[config.mk]
export PLATFORM = ihp-sg13g2
export DESIGN_NAME = pipe_stage_reg
export DESIGN_NICKNAME = d
export VERILOG_FILES = /design/src/rtl/pipe_pkg.sv /design/src/rtl/sat_counter.sv /design/src/rtl/pipe_stage_reg.sv
export SDC_FILE = /design/constraint.sdc
export NUM_CORES = 1
export LEC_CHECK = 0
export BUFFER_PORTS_ARGS = -buffer_cell sg13g2_buf_2
export CAP_MARGIN = 15
export CORE_MARGIN = 20
export CORE_UTILIZATION = 36
export CTS_BUF_LIST = sg13g2_buf_16
export DETAILED_ROUTE_END_ITERATION = 6
export PLACE_DENSITY = 0.57
export SLEW_MARGIN = 0
export SYNTH_ARGS = -nofsm -noshare
export SYNTH_HDL_FRONTEND = slang
export SYNTH_SLANG_ARGS = --single-unit
[constraint.sdc]
create_clock -name clk -period 9.59 [get_ports clk]
set_clock_uncertainty 0.2 [all_clocks]
set_input_delay 0.959 -clock clk [delete_from_list [all_inputs] [get_ports clk]]
set_output_delay 0.959 -clock clk [all_outputs]
set_load 0.02 [all_outputs]
[src/rtl/pipe_pkg.sv]
// Shared pipeline types: stage-register occupancy states and writeback control bundle.
package pipe_pkg;

   localparam int XLEN       = 32;
   localparam int REG_ADDR_W = 5;

   typedef enum logic [1:0] {
      EMPTY = 2'd0,
      ONE   = 2'd1,
      TWO   = 2'd2
   } pipe_state_t;

   typedef struct packed {
      logic [REG_ADDR_W-1:0] rd;
      logic                  regwrite;
      logic                  mem_to_reg;
   } wb_ctrl_t;

endpackage

[src/rtl/sat_counter.sv]
// Saturating up-counter with synchronous clear (clear wins over increment).
module sat_counter #(
   parameter int W = 16
) (
   input  logic         clk,
   input  logic         rst,
   input  logic         inc_i,
   input  logic         clr_i,
   output logic [W-1:0] cnt_o
);

   logic [W-1:0] cnt_q;
   logic [W-1:0] cnt_d;

   always_comb begin
      cnt_d = cnt_q;
      if (clr_i) begin
         cnt_d = '0;
      end else if (inc_i && (cnt_q != '1)) begin
         cnt_d = cnt_q + W'(1);
      end
   end

   always_ff @(posedge clk or posedge rst) begin
      if (rst) begin
         cnt_q <= '0;
      end else begin
         cnt_q <= cnt_d;
      end
   end

   assign cnt_o = cnt_q;

endmodule

[src/rtl/pipe_stage_reg.sv]
// Flow-controlled pipeline stage register with optional skid slot, flush and stall counter.
// Outputs come only from flops; with SKID_EN=1 in_ready is also free of any out_ready path.
module pipe_stage_reg
   import pipe_pkg::*;
#(
   parameter int PAYLOAD_W = 2*XLEN,
   parameter int RD_W      = REG_ADDR_W,
   parameter int SKID_EN   = 1,
   parameter int CNT_W     = 16
) (
   input  logic                 clk,
   input  logic                 rst,
   input  logic                 flush,
   input  logic                 in_valid,
   output logic                 in_ready,
   input  logic [PAYLOAD_W-1:0] in_payload,
   input  logic [RD_W-1:0]      in_rd,
   input  logic                 in_regwrite,
   input  logic                 in_mem_to_reg,
   output logic                 out_valid,
   input  logic                 out_ready,
   output logic [PAYLOAD_W-1:0] out_payload,
   output logic [RD_W-1:0]      out_rd,
   output logic                 out_regwrite,
   output logic                 out_mem_to_reg,
   output logic [CNT_W-1:0]     stall_cnt,
   input  logic                 stall_clr
);

   pipe_state_t          state_q, state_d;

   logic [PAYLOAD_W-1:0] main_pay_q, main_pay_d;
   logic [RD_W-1:0]      main_rd_q,  main_rd_d;
   logic                 main_rw_q,  main_rw_d;
   logic                 main_m2r_q, main_m2r_d;

   logic [PAYLOAD_W-1:0] skid_pay_q, skid_pay_d;
   logic [RD_W-1:0]      skid_rd_q,  skid_rd_d;
   logic                 skid_rw_q,  skid_rw_d;
   logic                 skid_m2r_q, skid_m2r_d;

   logic                 in_acc;
   logic                 out_acc;

   // Skid mode: ready depends only on occupancy, so it is effectively a flop output.
   always_comb begin
      in_ready = 1'b0;
      if (!rst) begin
         if (SKID_EN != 0) begin
            in_ready = (state_q != TWO);
         end else begin
            in_ready = (state_q == EMPTY) || out_ready;
         end
      end
   end

   assign out_valid = (state_q != EMPTY);
   assign in_acc    = in_valid && in_ready;
   assign out_acc   = out_valid && out_ready;

   // Bubbles present all-zero control so they can never write the register file.
   assign out_payload    = out_valid ? main_pay_q : '0;
   assign out_rd         = out_valid ? main_rd_q  : '0;
   assign out_regwrite   = out_valid && main_rw_q;
   assign out_mem_to_reg = out_valid && main_m2r_q;

   always_comb begin
      state_d    = state_q;
      main_pay_d = main_pay_q;
      main_rd_d  = main_rd_q;
      main_rw_d  = main_rw_q;
      main_m2r_d = main_m2r_q;
      skid_pay_d = skid_pay_q;
      skid_rd_d  = skid_rd_q;
      skid_rw_d  = skid_rw_q;
      skid_m2r_d = skid_m2r_q;

      if (flush) begin
         state_d    = EMPTY;
         main_pay_d = '0;
         main_rd_d  = '0;
         main_rw_d  = 1'b0;
         main_m2r_d = 1'b0;
         skid_pay_d = '0;
         skid_rd_d  = '0;
         skid_rw_d  = 1'b0;
         skid_m2r_d = 1'b0;
      end else begin
         case (state_q)
            EMPTY: begin
               if (in_acc) begin
                  state_d    = ONE;
                  main_pay_d = in_payload;
                  main_rd_d  = in_rd;
                  main_rw_d  = in_regwrite;
                  main_m2r_d = in_mem_to_reg;
               end
            end
            ONE: begin
               if (in_acc && out_acc) begin
                  main_pay_d = in_payload;
                  main_rd_d  = in_rd;
                  main_rw_d  = in_regwrite;
                  main_m2r_d = in_mem_to_reg;
               end else if (in_acc) begin
                  // Unreachable without a skid slot: in_acc in ONE implies out_ready.
                  if (SKID_EN != 0) begin
                     state_d    = TWO;
                     skid_pay_d = in_payload;
                     skid_rd_d  = in_rd;
                     skid_rw_d  = in_regwrite;
                     skid_m2r_d = in_mem_to_reg;
                  end
               end else if (out_acc) begin
                  state_d = EMPTY;
               end
            end
            TWO: begin
               if (out_acc) begin
                  state_d    = ONE;
                  main_pay_d = skid_pay_q;
                  main_rd_d  = skid_rd_q;
                  main_rw_d  = skid_rw_q;
                  main_m2r_d = skid_m2r_q;
                  skid_pay_d = '0;
                  skid_rd_d  = '0;
                  skid_rw_d  = 1'b0;
                  skid_m2r_d = 1'b0;
               end
            end
            default: begin
               state_d = EMPTY;
            end
         endcase
      end
   end

   always_ff @(posedge clk or posedge rst) begin
      if (rst) begin
         state_q    <= EMPTY;
         main_pay_q <= '0;
         main_rd_q  <= '0;
         main_rw_q  <= 1'b0;
         main_m2r_q <= 1'b0;
         skid_pay_q <= '0;
         skid_rd_q  <= '0;
         skid_rw_q  <= 1'b0;
         skid_m2r_q <= 1'b0;
      end else begin
         state_q    <= state_d;
         main_pay_q <= main_pay_d;
         main_rd_q  <= main_rd_d;
         main_rw_q  <= main_rw_d;
         main_m2r_q <= main_m2r_d;
         skid_pay_q <= skid_pay_d;
         skid_rd_q  <= skid_rd_d;
         skid_rw_q  <= skid_rw_d;
         skid_m2r_q <= skid_m2r_d;
      end
   end

   // Flush deliberately does not touch the stall statistics.
   sat_counter #(
      .W (CNT_W)
   ) u_stall_cnt (
      .clk   (clk),
      .rst   (rst),
      .inc_i (out_valid && !out_ready),
      .clr_i (stall_clr),
      .cnt_o (stall_cnt)
   );

endmodule

# After elaboration in Yosys (flattened, before gate mapping)
# Index checks and enable logic that the tools add are counted.
[classes]
addsub = 1
n_eq_ne = 10
mux = 47
reduce_logical = 16
[op_table]
columns = ["op", "count"]
rows = [
  ["64-bit two-way mux", 8],
  ["64-bit case mux with 3 select lines", 1],
  ["64-bit case mux with 2 select lines", 1],
  ["5-bit two-way mux", 8],
  ["16-bit two-way mux", 2],
  ["16-bit by 1-bit adder with 16-bit output (second input constant)", 1],
  ["16-bit != test (second input constant)", 1],
  ["3-bit != test (second input constant)", 5],
  ["5-bit case mux with 3 select lines", 1],
  ["1-bit two-way mux", 14],
  ["2-bit two-way mux", 6],
  ["4-bit AND reduction", 3],
  ["5-bit case mux with 2 select lines", 1],
  ["1-bit logical AND", 7],
  ["1-bit case mux with 3 select lines", 2],
  ["2-bit case mux with 3 select lines", 1],
  ["4-bit != test (second input constant)", 1],
  ["1-bit case mux with 2 select lines", 2],
  ["2-bit nonzero test", 2],
  ["4-bit nonzero test", 1],
  ["3-bit nonzero test", 1],
  ["2-bit by 1-bit equality test with 1-bit output (second input constant)", 1],
  ["2-bit equality test (second input constant)", 1],
  ["2-bit zero test", 1],
  ["2 further kinds", 2],
]
[word_totals]
ff_bits = 160
in_bits = 77
output_inout_bits = 89
word_cells = 84

# Logic depth before layout (Yosys ltp)
# Gate-level depths: netlist of the first run.
[logic_depth]
word_depth = 7
mapped_depth = 7
depth_no_buf = 5

# By module
# A second synthesis of the first run with hierarchy kept.
[hier_totals]
hier_cells = 739
area_unflattened_um2 = 14896.2
[modules_own_cells]
columns = ["mod", "instances", "cells_each", "area_per_inst_um2", "seq_area_each_um2"]
rows = [
  ["pipe_stage_reg", 1, 642, 13334.0, 7054.4],
  ["sat_counter", 1, 97, 1562.2, 783.8],
]

# Worst setup path before layout of the first run
# Ideal clock, no wire load.
[synth_timing]
kind = "input port to output port"
startpoint = "input port rst"
endpoint = "output port in_ready"
t_arrival_ps = 1105
required_time_ps = 8431
slack_ps = 7326
stages = 1
path_cell_list = "nor2_1"
[synth_via]
elab_chain_cells = 1
[synth_lines]
columns = ["item", "line", "text"]
rows = [
  ["from (decl)", "pipe_stage_reg.sv:12", "input logic rst,"],
  ["1-bit two-way mux", "pipe_stage_reg.sv:48", "if (!rst) begin"],
  ["to (decl)", "pipe_stage_reg.sv:15", "output logic in_ready,"],
]
# No other way between the ends.

# Worst setup path in the final report of the first run
[layout_timing]
startpoint = "register state_q[1]"
endpoint = "output port out_payload[52]"
[layout_via]
elab_chain_cells = 2
[layout_lines]
columns = ["item", "line", "text"]
rows = [
  ["from (decl)", "pipe_stage_reg.sv:30", "pipe_state_t state_q, state_d;"],
  ["from (signal assigned)", "pipe_stage_reg.sv:150", "state_q <= state_d;"],
  ["2-bit nonzero test", "pipe_stage_reg.sv:57", "assign out_valid = (state_q != EMPTY);"],
  ["64-bit two-way mux", "pipe_stage_reg.sv:62", "assign out_payload = out_valid ? main_pay_q : '0;"],
  ["to (decl)", "pipe_stage_reg.sv:22", "output logic [PAYLOAD_W-1:0] out_payload,"],
]
# No other way between the ends.

==> summary.md, run 1 <==
| Metric | Value |
|---|---|
| Outcome | finished with violations |
| Violated checks | fanout limit |
| Antenna viol nets, final | 0 |
| Max-cap violations | 0 |
| Global Route Usage Sum | under 10% |
| Number of buffers created by CTS | between 40 and 50 |
| Commonest non-fill, non-tap cell in the layout | buf_2 |
| Post-route insts no fill | a little over 1,000 |
| Reg2reg start | state_q[1] |
| Via count | just under 6,000 |
| Area share of xor/xnor cells in the synthesized design | 0% |
| Pwr dens | ~110 mW/mm2 |
| Max Freq | approximately 0.34 GHz |
| Reg2reg path depth | 8 |
| Layout Nets | approximately 1,100 |
| Worst vdd ir | 1380 uV |
| Slew @ Worst Pin | 416 ps |
| Synth top area share | between 50 and 60% |
| Vias in the first global route | approximately 6,600 |
| Fin. Hold Viols | 0 |
| Most frequent cells in the layout | 165 x buf_2, 160 x dfrbpq_1, 148 x mux2_1, 97 x buf_1, 86 x nor3_1 |
| # diodes | 0 |
| Initial antenna violation count | 0 |
| Vias per std cell | 5.87 |
| Max-fanout violation count | 1 |
| Share of cells above drive strength 1 | between 20% and 30% |
| Initial Util | 37.0% |
| WL final | just under 30,000 um |
| Post-CTS sizing | 0 |
| Pre-antenna DRT Iters | 4 |
| Sequential share of the synthesized area | around 54% |
| Hold Path Class | reg -> reg |
| RSZ-0062 raised after global routing | false |
| Total die area | just under 0.06 mm2 |
| Gate Count Post-Synth | roughly 760 |
| Rows | between 50 and 60 |
| Endpoint class of the critical path | output pin |
| Number of H-tree levels | 5 |
| Compound-cell area share of the yosys netlist | 7.25% |
| WHS Endpoint | main_pay_q[32] |
| Dpl hpwl | between 20,000 and 25,000 um |
| CTS Hold Buffers Added | 0 |
| Setup TNS | 0 ps |
| Final setup violation count | 0 |
| Critical path required time | between 8000 and 9000 ps |
| First-pass GRT wire length | 44,900 um |
| Type of the worst setup path | reg -> out |
| Drt initial violations | ~240 |
| Wire length per cell | about 29 um |
| Hold depth | 1 |
| Top post-synthesis cells by area | dfrbpq_1 54%, mux2_1 18%, a21o_1 6.2% |
| R2r setup slk | ~7000 ps |
| IO Port Bufs | ~170 |
| Placed cells | about 970 |
| P&R area growth vs syn | 26.7% |
| Post-synthesis mux area share | a little under a fifth |
| Yosys cell types | 28 |
| Reg-to-reg endpoint | skid_rd_q[4] |
| Yosys warns | 1 |
| Clock Path Buffers | 3 |
| Instance area at placement | around 0.016 mm2 |
| CTS tree | done |
| Simple-gate share of the synthesized area | 14.2% |
| Slew Limit Fails | 0 |
| Total gr overflow | 0 |
| Post-synthesis cell area | 0.0146 mm2 |
| Root Driver | buf_16 |
| Synthesized flop and latch total | 160 |
| DR DRC count | 0 |
| Worst-Skew Late Latency | around 280 ps |
| Setup Buffers After CTS | 0 |
| Worst EP arrival | roughly 1700 ps |
| Clock-pin slew on the worst setup and hold paths | around 20 ps |
| Tcrit/Tclk final | between 30% and 40% |
| GPL Wtd Cong | 0.532 |
| Syn_nets | 839 |
| Largest family of logic cells by synthesized area | multiplexers |
| Synth area leader | dfrbpq_1 |
| Largest net degree at the start of global routing | 17 |
| Chip Width | approximately 240 um |
| Chip Height | 242 um |
| Leak pwr | approximately 1500 nW |
| Max transition margin | roughly 83% |
| Tapcells | 0 |
| Tmin final | just under 3000 ps |
| Post-Syn Area per Cell | just under 20 um2 |
| Sink Count | 160 |
| # IOs | about 170 |
| Startpoint types | flop |
| Post-route cell area | 0.0185 mm2 |
| Crit-path max FO | 8 |
| Core area | 0.0395 mm2 |
| Hold_sp | main_pay_q[32] |
sequential cells by signal, indices dropped and copies added, names as in the netlist:
signal	flops
skid_m2r_q	1
main_rd_q	5
state_q	2
main_rw_q	1
skid_rd_q	5
skid_rw_q	1
u_stall_cnt.cnt_o	16
main_m2r_q	1
main_pay_q	64
skid_pay_q	64
cell usage after synthesis, drive strengths merged:
cell,instances
a21o,72
a21oi,6
a221oi,3
a22oi,2
and2,72
and4,2
buf,58
dfrbpq,160
inv,84
mux2,148
nand2,8
nand2b,4
nand3,9
nand3b,3
nand4,4
nor2,17
nor2b,7
nor3,87
nor4,8
o21ai,3
or2,2
or3,1
or4,2
area by class of cell:
type / count / area (um2)
sequential: 160 / 7840
timing repair buffer: 262 / 2200
multi-input combinational: 460 / 5830
fill: 2271 / 21000
inverter: 84 / 457
clock buffer: 49 / 2220
worst max path at each step:
| stage | start | slack [ps] | to |
|---|---|---|---|
| floorplan | rst | 5500 | main_m2r_q |
| global placement | rst | 6460 | skid_pay_q[0] |
| detailed placement | rst | 6430 | main_pay_q[6] |
| CTS | state_q[0] | 6580 | out_payload[52] |
| global route | state_q[1] | 6370 | out_payload[10] |
| finish | state_q[1] | 6690 | out_payload[52] |
cells by family after synthesis:
| group | count (synthesis) |
|---|---|
| buffers and inverters | 142 |
| DFF | 160 |
| and+or+nand+nor | 226 |
| muxes | 148 |
| AOI/OAI and AO/OA | 86 |
worst max-delay path, cell delays in order, from the launching register on:
cell and delay (ps):
dfrbpq_1 220, nor2_1 110, inv_1 140, buf_1 190, buf_1 220, buf_1 180, buf_1 170, and2_1 120
buf_2 100
routing by layer:
layer	part of all wire, %	wire length, um	global-route usage (%)	up-vias
Metal5	0	0	0	-
Metal4	1.7	508	0.254	0
Metal3	47	13700	11.4	62
Metal2	51	15000	15.3	2684
Metal1	-	-	-	3217
where the power goes:
group	total [mW]	switching [mW]	internal, mW
clock	1.00	0.259	0.739
sequential	0.994	0.0200	0.974
combinational	0.137	0.0638	0.0726
total	2.13	0.343	1.79
stage by stage:
stage	hold WS, ps	power, mW	worst slack (ps)	utilization [%]
finish	111	2.13	6690	46.9
global route	120	2.19	6370	46.9
CTS	115	2.14	6580	46.9
floorplan	98.1	1.10	5500	-
detailed placement	109	1.14	6430	41.3
global placement	108	1.14	6460	41.3
Note: power is estimated with default switching activity, not from simulation.
==> inputs of run 2 (changes only) <==
clock period = 2.8 ns   (was 9.59 ns; I/O delays follow)
==> run 2 against run 1 <==
Clock-buffer cell count did not move; largest cell class unchanged; die area unchanged; the run still ends with fanout limit unresolved; non-clock buffer count grew 3; via count fell by 0.69%; sequential cell count stayed put; sequential power grew to 3.4 times the previous value.
==> summary.md, run 2 (synthesis gave the netlist of run 1 again) <==
| Metric | Value |
|---|---|
| Drt initial violations | 160 (was 239) |
| Initial antenna violation count | 0 (unchanged) |
| Pre-antenna DRT Iters | 6 (was 4) |
| Antenna viol nets, final | 0 (unchanged) |
| Slew @ Worst Pin | 365 ps (was 416 ps) |
| Largest net degree at the start of global routing | 17 (unchanged) |
| Slowest CP cell | inv_1 (was dfrbpq_1) |
| Endpoint class of the critical path | output pin (unchanged) |
| Tcrit/Tclk final | approximately three quarters |
| Wl on Metal2 | 15,000 um (about the same) |
| Commonest non-fill, non-tap cell in the layout | buf_2 (unchanged) |
| Number of buffers created by CTS | 49 (unchanged) |
| # diodes | 0 (unchanged) |
| Crit path cell chain | nor2_1, inv_1, buf_1, buf_1, buf_1, and2_1, buf_2 (was nor2_1, inv_1, buf_1, buf_1, buf_1, buf_1, and2_1, buf_2) |
| Share of cells above drive strength 1 | 21.5% (was 21.4%) |
| Via count | 5,922 (was 5,963) |
| Final setup violation count | 0 (unchanged) |
| Post-route insts no fill | 1,018 (was 1,015) |
| WL final | 29,100 um (was 29,200 um) |
| Core area | 0.0395 mm2 (unchanged) |
| Leak pwr | 1450 nW (about the same) |
| Startpoint types | flop (unchanged) |
| Tapcells | 0 (unchanged) |
| Critical path required time | 2320 ps (was 8430 ps) |
| Worst-Skew Late Latency | 290 ps (was 280 ps) |
| Delay of the slowest critical-path stage | 250 ps (was 220 ps) |
| Initial Util | 37.0% (unchanged) |
| CTS tree | done (unchanged) |
| Hold Path Class | in -> reg (was reg -> reg) |
| Slew Limit Fails | 0 (unchanged) |
| Max-cap violations | 0 (unchanged) |
| Metal3 wire length | 14,000 um (was 13,700 um) |
| P&R area growth vs syn | 26.9% (was 26.7%) |
| Root Driver | buf_16 (unchanged) |
| Setup slack after layout | 685 ps (was 6690 ps) |
| Global Route Usage Sum | 6.66% (was 6.64%) |
| Worst EP arrival | 1630 ps (was 1740 ps) |
| Chip Width | 242 um (unchanged) |
| IO Port Bufs | 165 (unchanged) |
| Most frequent cells in the layout | 166 x buf_2, 160 x dfrbpq_1, 148 x mux2_1, 98 x buf_1, 86 x nor3_1 (was 165 x buf_2, 160 x dfrbpq_1, 148 x mux2_1, 97 x buf_1, 86 x nor3_1) |
| Outcome | finished with violations (unchanged) |
| RSZ-0062 raised after global routing | false (unchanged) |
| Pwr dens | 392 mW/mm2 (was 115 mW/mm2) |
| Sink Count | 160 (unchanged) |
| Vias in the first global route | 6,669 (was 6,648) |
| DR DRC count | 0 (unchanged) |
| Number of H-tree levels | 5 (unchanged) |
| WP buf/inv | 5 (was 6) |
| Worst vdd ir | 6810 uV (was 1380 uV) |
| GPL Wtd Cong | 0.533 (was 0.532) |
| Fin Hold WS | 62.7 ps (was 111 ps) |
| Clock Path Buffers | 3 (unchanged) |
| Post-CTS sizing | 0 (unchanged) |
| Layout Nets | 1,097 (was 1,094) |
| # IOs | 166 (unchanged) |
| Rows | 52 (unchanged) |
| Chip Height | 242 um (unchanged) |
| Max-fanout violation count | 1 (unchanged) |
| Placed cells | 968 (was 966) |
| Crit-path max FO | 8 (unchanged) |
| Fin. Hold Viols | 0 (unchanged) |
| Kind of cell adding the most delay to the critical path | buffers and inverters (unchanged) |
| Type of the worst setup path | reg -> out (unchanged) |
| Total die area | 0.0584 mm2 (unchanged) |
| Wire length per cell | 28.6 um (was 28.7 um) |
| Tmin final | between 2000 and 2500 ps |
| First-pass GRT wire length | 44,800 um (was 44,900 um) |
| Pre-CTS setup slack | 798 ps (was 6430 ps) |
| Violated checks | fanout limit (unchanged) |
| Max transition margin | 85.4% (was 83.4%) |
| Total gr overflow | 0 (unchanged) |
| Most used cell, CP | buf_1 (unchanged) |
| Clock-pin slew on the worst setup and hold paths | 20 ps (about the same) |
| Vias per std cell | 5.82 (was 5.87) |
| Max Freq | between 0.4 and 0.5 GHz |
| DR WL Metal4 | 115 um (was 508 um) |
| Setup TNS | 0 ps (unchanged) |
| Dpl hpwl | 22,800 um (was 22,900 um) |
-- run 2: cell count changes in the layout (fill, tap and decap cells not counted) --
| cell | previous run | this run |
|---|---|---|
| buf_1 | 97 | 98 |
| buf_2 | 165 | 166 |
| dlygate4sd3_1 | 0 | 1 |
| inv_1 | 84 | 83 |
| inv_2 | 0 | 1 |
-- run 2: through the flow --
stage | utilization, % | total power, mW | instance area (um2)
floorplan | - | 3.74 | 14600
global placement | 41.3 | 3.90 | 16300
detailed placement | 41.3 | 3.90 | 16300
CTS | 47.0 | 7.34 | 18600
global route | 47.0 | 7.49 | 18600
finish | 47.0 | 7.29 | 18600
-- run 2: what timing repair did --
item / in CTS / in global routing
endpoints found under the hold margin: 1 / 0
setup buffers: 0 / 0
hold buffers: 1 / 0
-- run 2: cell type report --
class / count / area (um2)
fillers: 2266 / 20900
repair buffers: 265 / 2230
clock buffers: 49 / 2220
multi-input cells: 460 / 5830
flip-flops and latches: 160 / 7840
inverters: 84 / 459
-- run 2: worst paths after layout --
kind | startpoint | endpoint | slack [ps] | cells past startpoint
max | state_q[1] | out_payload[4] | 690 | 7
min | in_payload[1] | skid_pay_q[1] | 60 | 4
max reg2reg | state_q[1] | main_rd_q[4] | 840 | 8
min reg2reg | main_pay_q[28] | main_pay_q[28] | 110 | 1
max in group asynchronous | rst | skid_pay_q[4] | 1530 | 5
min in group asynchronous | rst | skid_pay_q[44] | 110 | 2
-- run 2: layer usage --
| layer | part of all wire (%) | global-route usage, % |
|---|---|---|
| Metal3 | 48 | 11.6 |
| Metal2 | 51 | 15.4 |
| Metal4 | 0.40 | 0.0299 |
| Metal5 | 0 | 0 |
-- run 2: tightest hold or removal path: cells and delay by family --
family,cells,cell delay (ps)
buffers and inverters,2,90
multiplexers,1,110
AND/OR/NAND/NOR,1,40
-- run 2: where the power goes --
part / switching (mW) / internal [mW] / total [mW]
Clock: 0.882 / 2.53 / 3.41
Combinational: 0.220 / 0.251 / 0.471
Sequential: 0.0692 / 3.34 / 3.41
==> inputs of run 3 (changes only) <==
clock period = 2.16 ns   (was 2.8 ns; I/O delays follow)
==> run 3 against run 2 <==
The run still ends with fanout limit unresolved; utilization grew 1.9 points; critical endpoint is now out_payload[13]; register-to-register slack lost 350 ps; cell count grew 4.8%; combinational power grew 41%; critical path type unchanged.
==> summary.md, run 3 (synthesis gave the netlist of run 1 again) <==
| Metric | Value |
|---|---|
| Outcome | finished with violations (unchanged) |
| Violated checks | fanout limit (unchanged) |
| Drt initial violations | 188 (was 160) |
| Type of the worst setup path | reg -> out (unchanged) |
| Setup Buffers After CTS | 0 (unchanged) |
| P&R area growth vs syn | 32.0% (was 26.9%) |
| R2r setup slk | 490 ps (was 840 ps) |
| Endpoint class of the critical path | output pin (unchanged) |
| Commonest non-fill, non-tap cell in the layout | buf_2 (unchanged) |
| Pwr dens | 493 mW/mm2 (was 392 mW/mm2) |
| Slowest CP cell | dfrbpq_1 (was inv_1) |
| Number of buffers created by CTS | 49 (unchanged) |
| Chip Height | 242 um (unchanged) |
| Antenna viol nets, final | 0 (unchanged) |
| Pre-antenna DRT Iters | 4 (was 6) |
| Tmin final | 1890 ps |
| # IOs | 166 (unchanged) |
| Fin. Hold Viols | 0 (unchanged) |
| Number of H-tree levels | 5 (unchanged) |
| IO Port Bufs | 165 (unchanged) |
| Share of cells above drive strength 1 | 21.7% (was 21.5%) |
| Instance area at placement | 0.0165 mm2 (was 0.0163 mm2) |
| Leak pwr | 1420 nW (was 1450 nW) |
| Rows | 52 (unchanged) |
| Clock-pin slew on the worst setup and hold paths | 20 ps (about the same) |
| Vias per std cell | 5.64 (was 5.82) |
| Most frequent cells in the layout | 173 x buf_2, 160 x dfrbpq_1, 148 x mux2_1, 100 x buf_1, 86 x nor3_1 (was 166 x buf_2, 160 x dfrbpq_1, 148 x mux2_1, 98 x buf_1, 86 x nor3_1) |
| Hold Path Class | in -> reg (unchanged) |
| Reg2reg path depth | 7 (was 8) |
| Initial antenna violation count | 0 (unchanged) |
| Max-cap violations | 0 (unchanged) |
| Vias in the first global route | 6,859 (was 6,669) |
| Setup TNS | 0 ps (unchanged) |
| Crit-path max FO | 8 (unchanged) |
| Final setup violation count | 0 (unchanged) |
| Reg-to-reg endpoint | main_pay_q[52] (was main_rd_q[4]) |
| Chip Width | 242 um (unchanged) |
| Largest net degree at the start of global routing | 17 (unchanged) |
| Startpoint types | flop (unchanged) |
| RSZ-0062 raised after global routing | false (unchanged) |
| Tcrit/Tclk final | between 80% and 90% |
| First-pass GRT wire length | 46,900 um (was 44,800 um) |
| Via count | 6,022 (was 5,922) |
| Max transition margin | 84.2% (was 85.4%) |
| CTS tree | done (unchanged) |
| Worst-Skew Late Latency | 280 ps (was 290 ps) |
| DR DRC count | 0 (unchanged) |
| Sink Count | 160 (unchanged) |
| Initial Util | 37.0% (unchanged) |
| Critical path required time | 1740 ps (was 2320 ps) |
| Tapcells | 0 (unchanged) |
| Post-route cell area | 0.0193 mm2 (was 0.0186 mm2) |
| Total die area | 0.0584 mm2 (unchanged) |
| Worst Setup SP | state_q[1] (unchanged) |
| Layout Nets | 1,146 (was 1,097) |
| GPL Wtd Cong | 0.539 (was 0.533) |
| Max Freq | 0.528 GHz |
| Dpl hpwl | 23,400 um (was 22,800 um) |
| Root Driver | buf_16 (unchanged) |
| Max-fanout violation count | 1 (unchanged) |
| Reg2reg start | state_q[1] (unchanged) |
| WL final | 30,300 um (was 29,100 um) |
| Worst vdd ir | 8510 uV (was 6810 uV) |
| Clock Path Buffers | 3 (unchanged) |
| Setup crit end | out_payload[13] (was out_payload[4]) |
| Global Route Usage Sum | 6.91% (was 6.66%) |
| Core area | 0.0395 mm2 (unchanged) |
| Setup slack after layout | 266 ps (was 685 ps) |
| Slew @ Worst Pin | 396 ps (was 365 ps) |
| Pre-CTS setup slack | 419 ps (was 798 ps) |
| Slew Limit Fails | 0 (unchanged) |
| Total gr overflow | 0 (unchanged) |
| Most used cell, CP | buf_1 (unchanged) |
| # diodes | 0 (unchanged) |
| Delay of the slowest critical-path stage | 210 ps (was 250 ps) |
| Crit path cell chain | nor2_1, inv_2, buf_1, buf_1, buf_1, and2_1, buf_2 (was nor2_1, inv_1, buf_1, buf_1, buf_1, and2_1, buf_2) |
| Worst EP arrival | 1480 ps (was 1630 ps) |
| Wire length per cell | 28.4 um (was 28.6 um) |
==> run 3: cell types whose count changed in the layout (fill, tap and decap cells not counted), sizes merged <==
| cell | previous run | this run |
|---|---|---|
| dlygate4sd3 | 1 | 36 |
| buf | 313 | 327 |
==> run 3: cell type report <==
type,count,area [um2]
sequential,160,7840
multi-input combinational,460,5830
inverter,84,461
clock buffer,49,2220
fill,2230,20200
timing repair buffer,314,2970
==> run 3: per-layer routing <==
layer,global-route usage [%],routed length [um],vias up
Metal1,-,-,3324
Metal2,16.3,15900,2662
Metal3,11.8,14300,36
Metal4,0,210,0
Metal5,0,0,-
==> run 3: worst min path at each step <==
stage / start / end / depth (start not counted)
2_1_floorplan: main_pay_q[36] / main_pay_q[36] / 1
3_3_place_gp: skid_pay_q[24] / skid_pay_q[24] / 1
3_5_place_dp: main_pay_q[23] / main_pay_q[23] / 1
4_1_cts: in_payload[62] / skid_pay_q[62] / 4
5_1_grt: in_payload[19] / skid_pay_q[19] / 4
6_report: in_payload[62] / skid_pay_q[62] / 4
==> run 3: worst max-delay path: cells and delay by family (launching register included) <==
kind | cells | cell delay [ps]
and+or+nand+nor | 2 | 310
DFF | 1 | 210
buffers and inverters | 5 | 680
==> run 3: stage by stage <==
step / hold WS [ps] / util [%] / total power [mW] / cells
4_1_cts: 3.14 / 48.9 / 9.58 / 1067
6_report: 17.0 / 48.9 / 9.52 / 1067
3_5_place_dp: 109 / 41.8 / 5.07 / 982
5_1_grt: 6.50 / 48.9 / 9.79 / 1067
3_3_place_gp: 108 / 41.8 / 5.07 / 982
2_1_floorplan: 98.1 / - / 4.85 / 762
==> run 3: what timing repair did <==
action | in CTS | in global routing
endpoints found under the setup margin | 0 | 8
endpoints found under the hold margin | 36 | 0
resized for setup | 0 | 1
hold buffers | 36 | 0
==> run 3: report_power, final <==
part | total, mW | internal [mW] | switching, mW
Combinational | 0.664 | 0.370 | 0.294
Clock | 4.45 | 3.28 | 1.17
Sequential | 4.41 | 4.32 | 0.0882
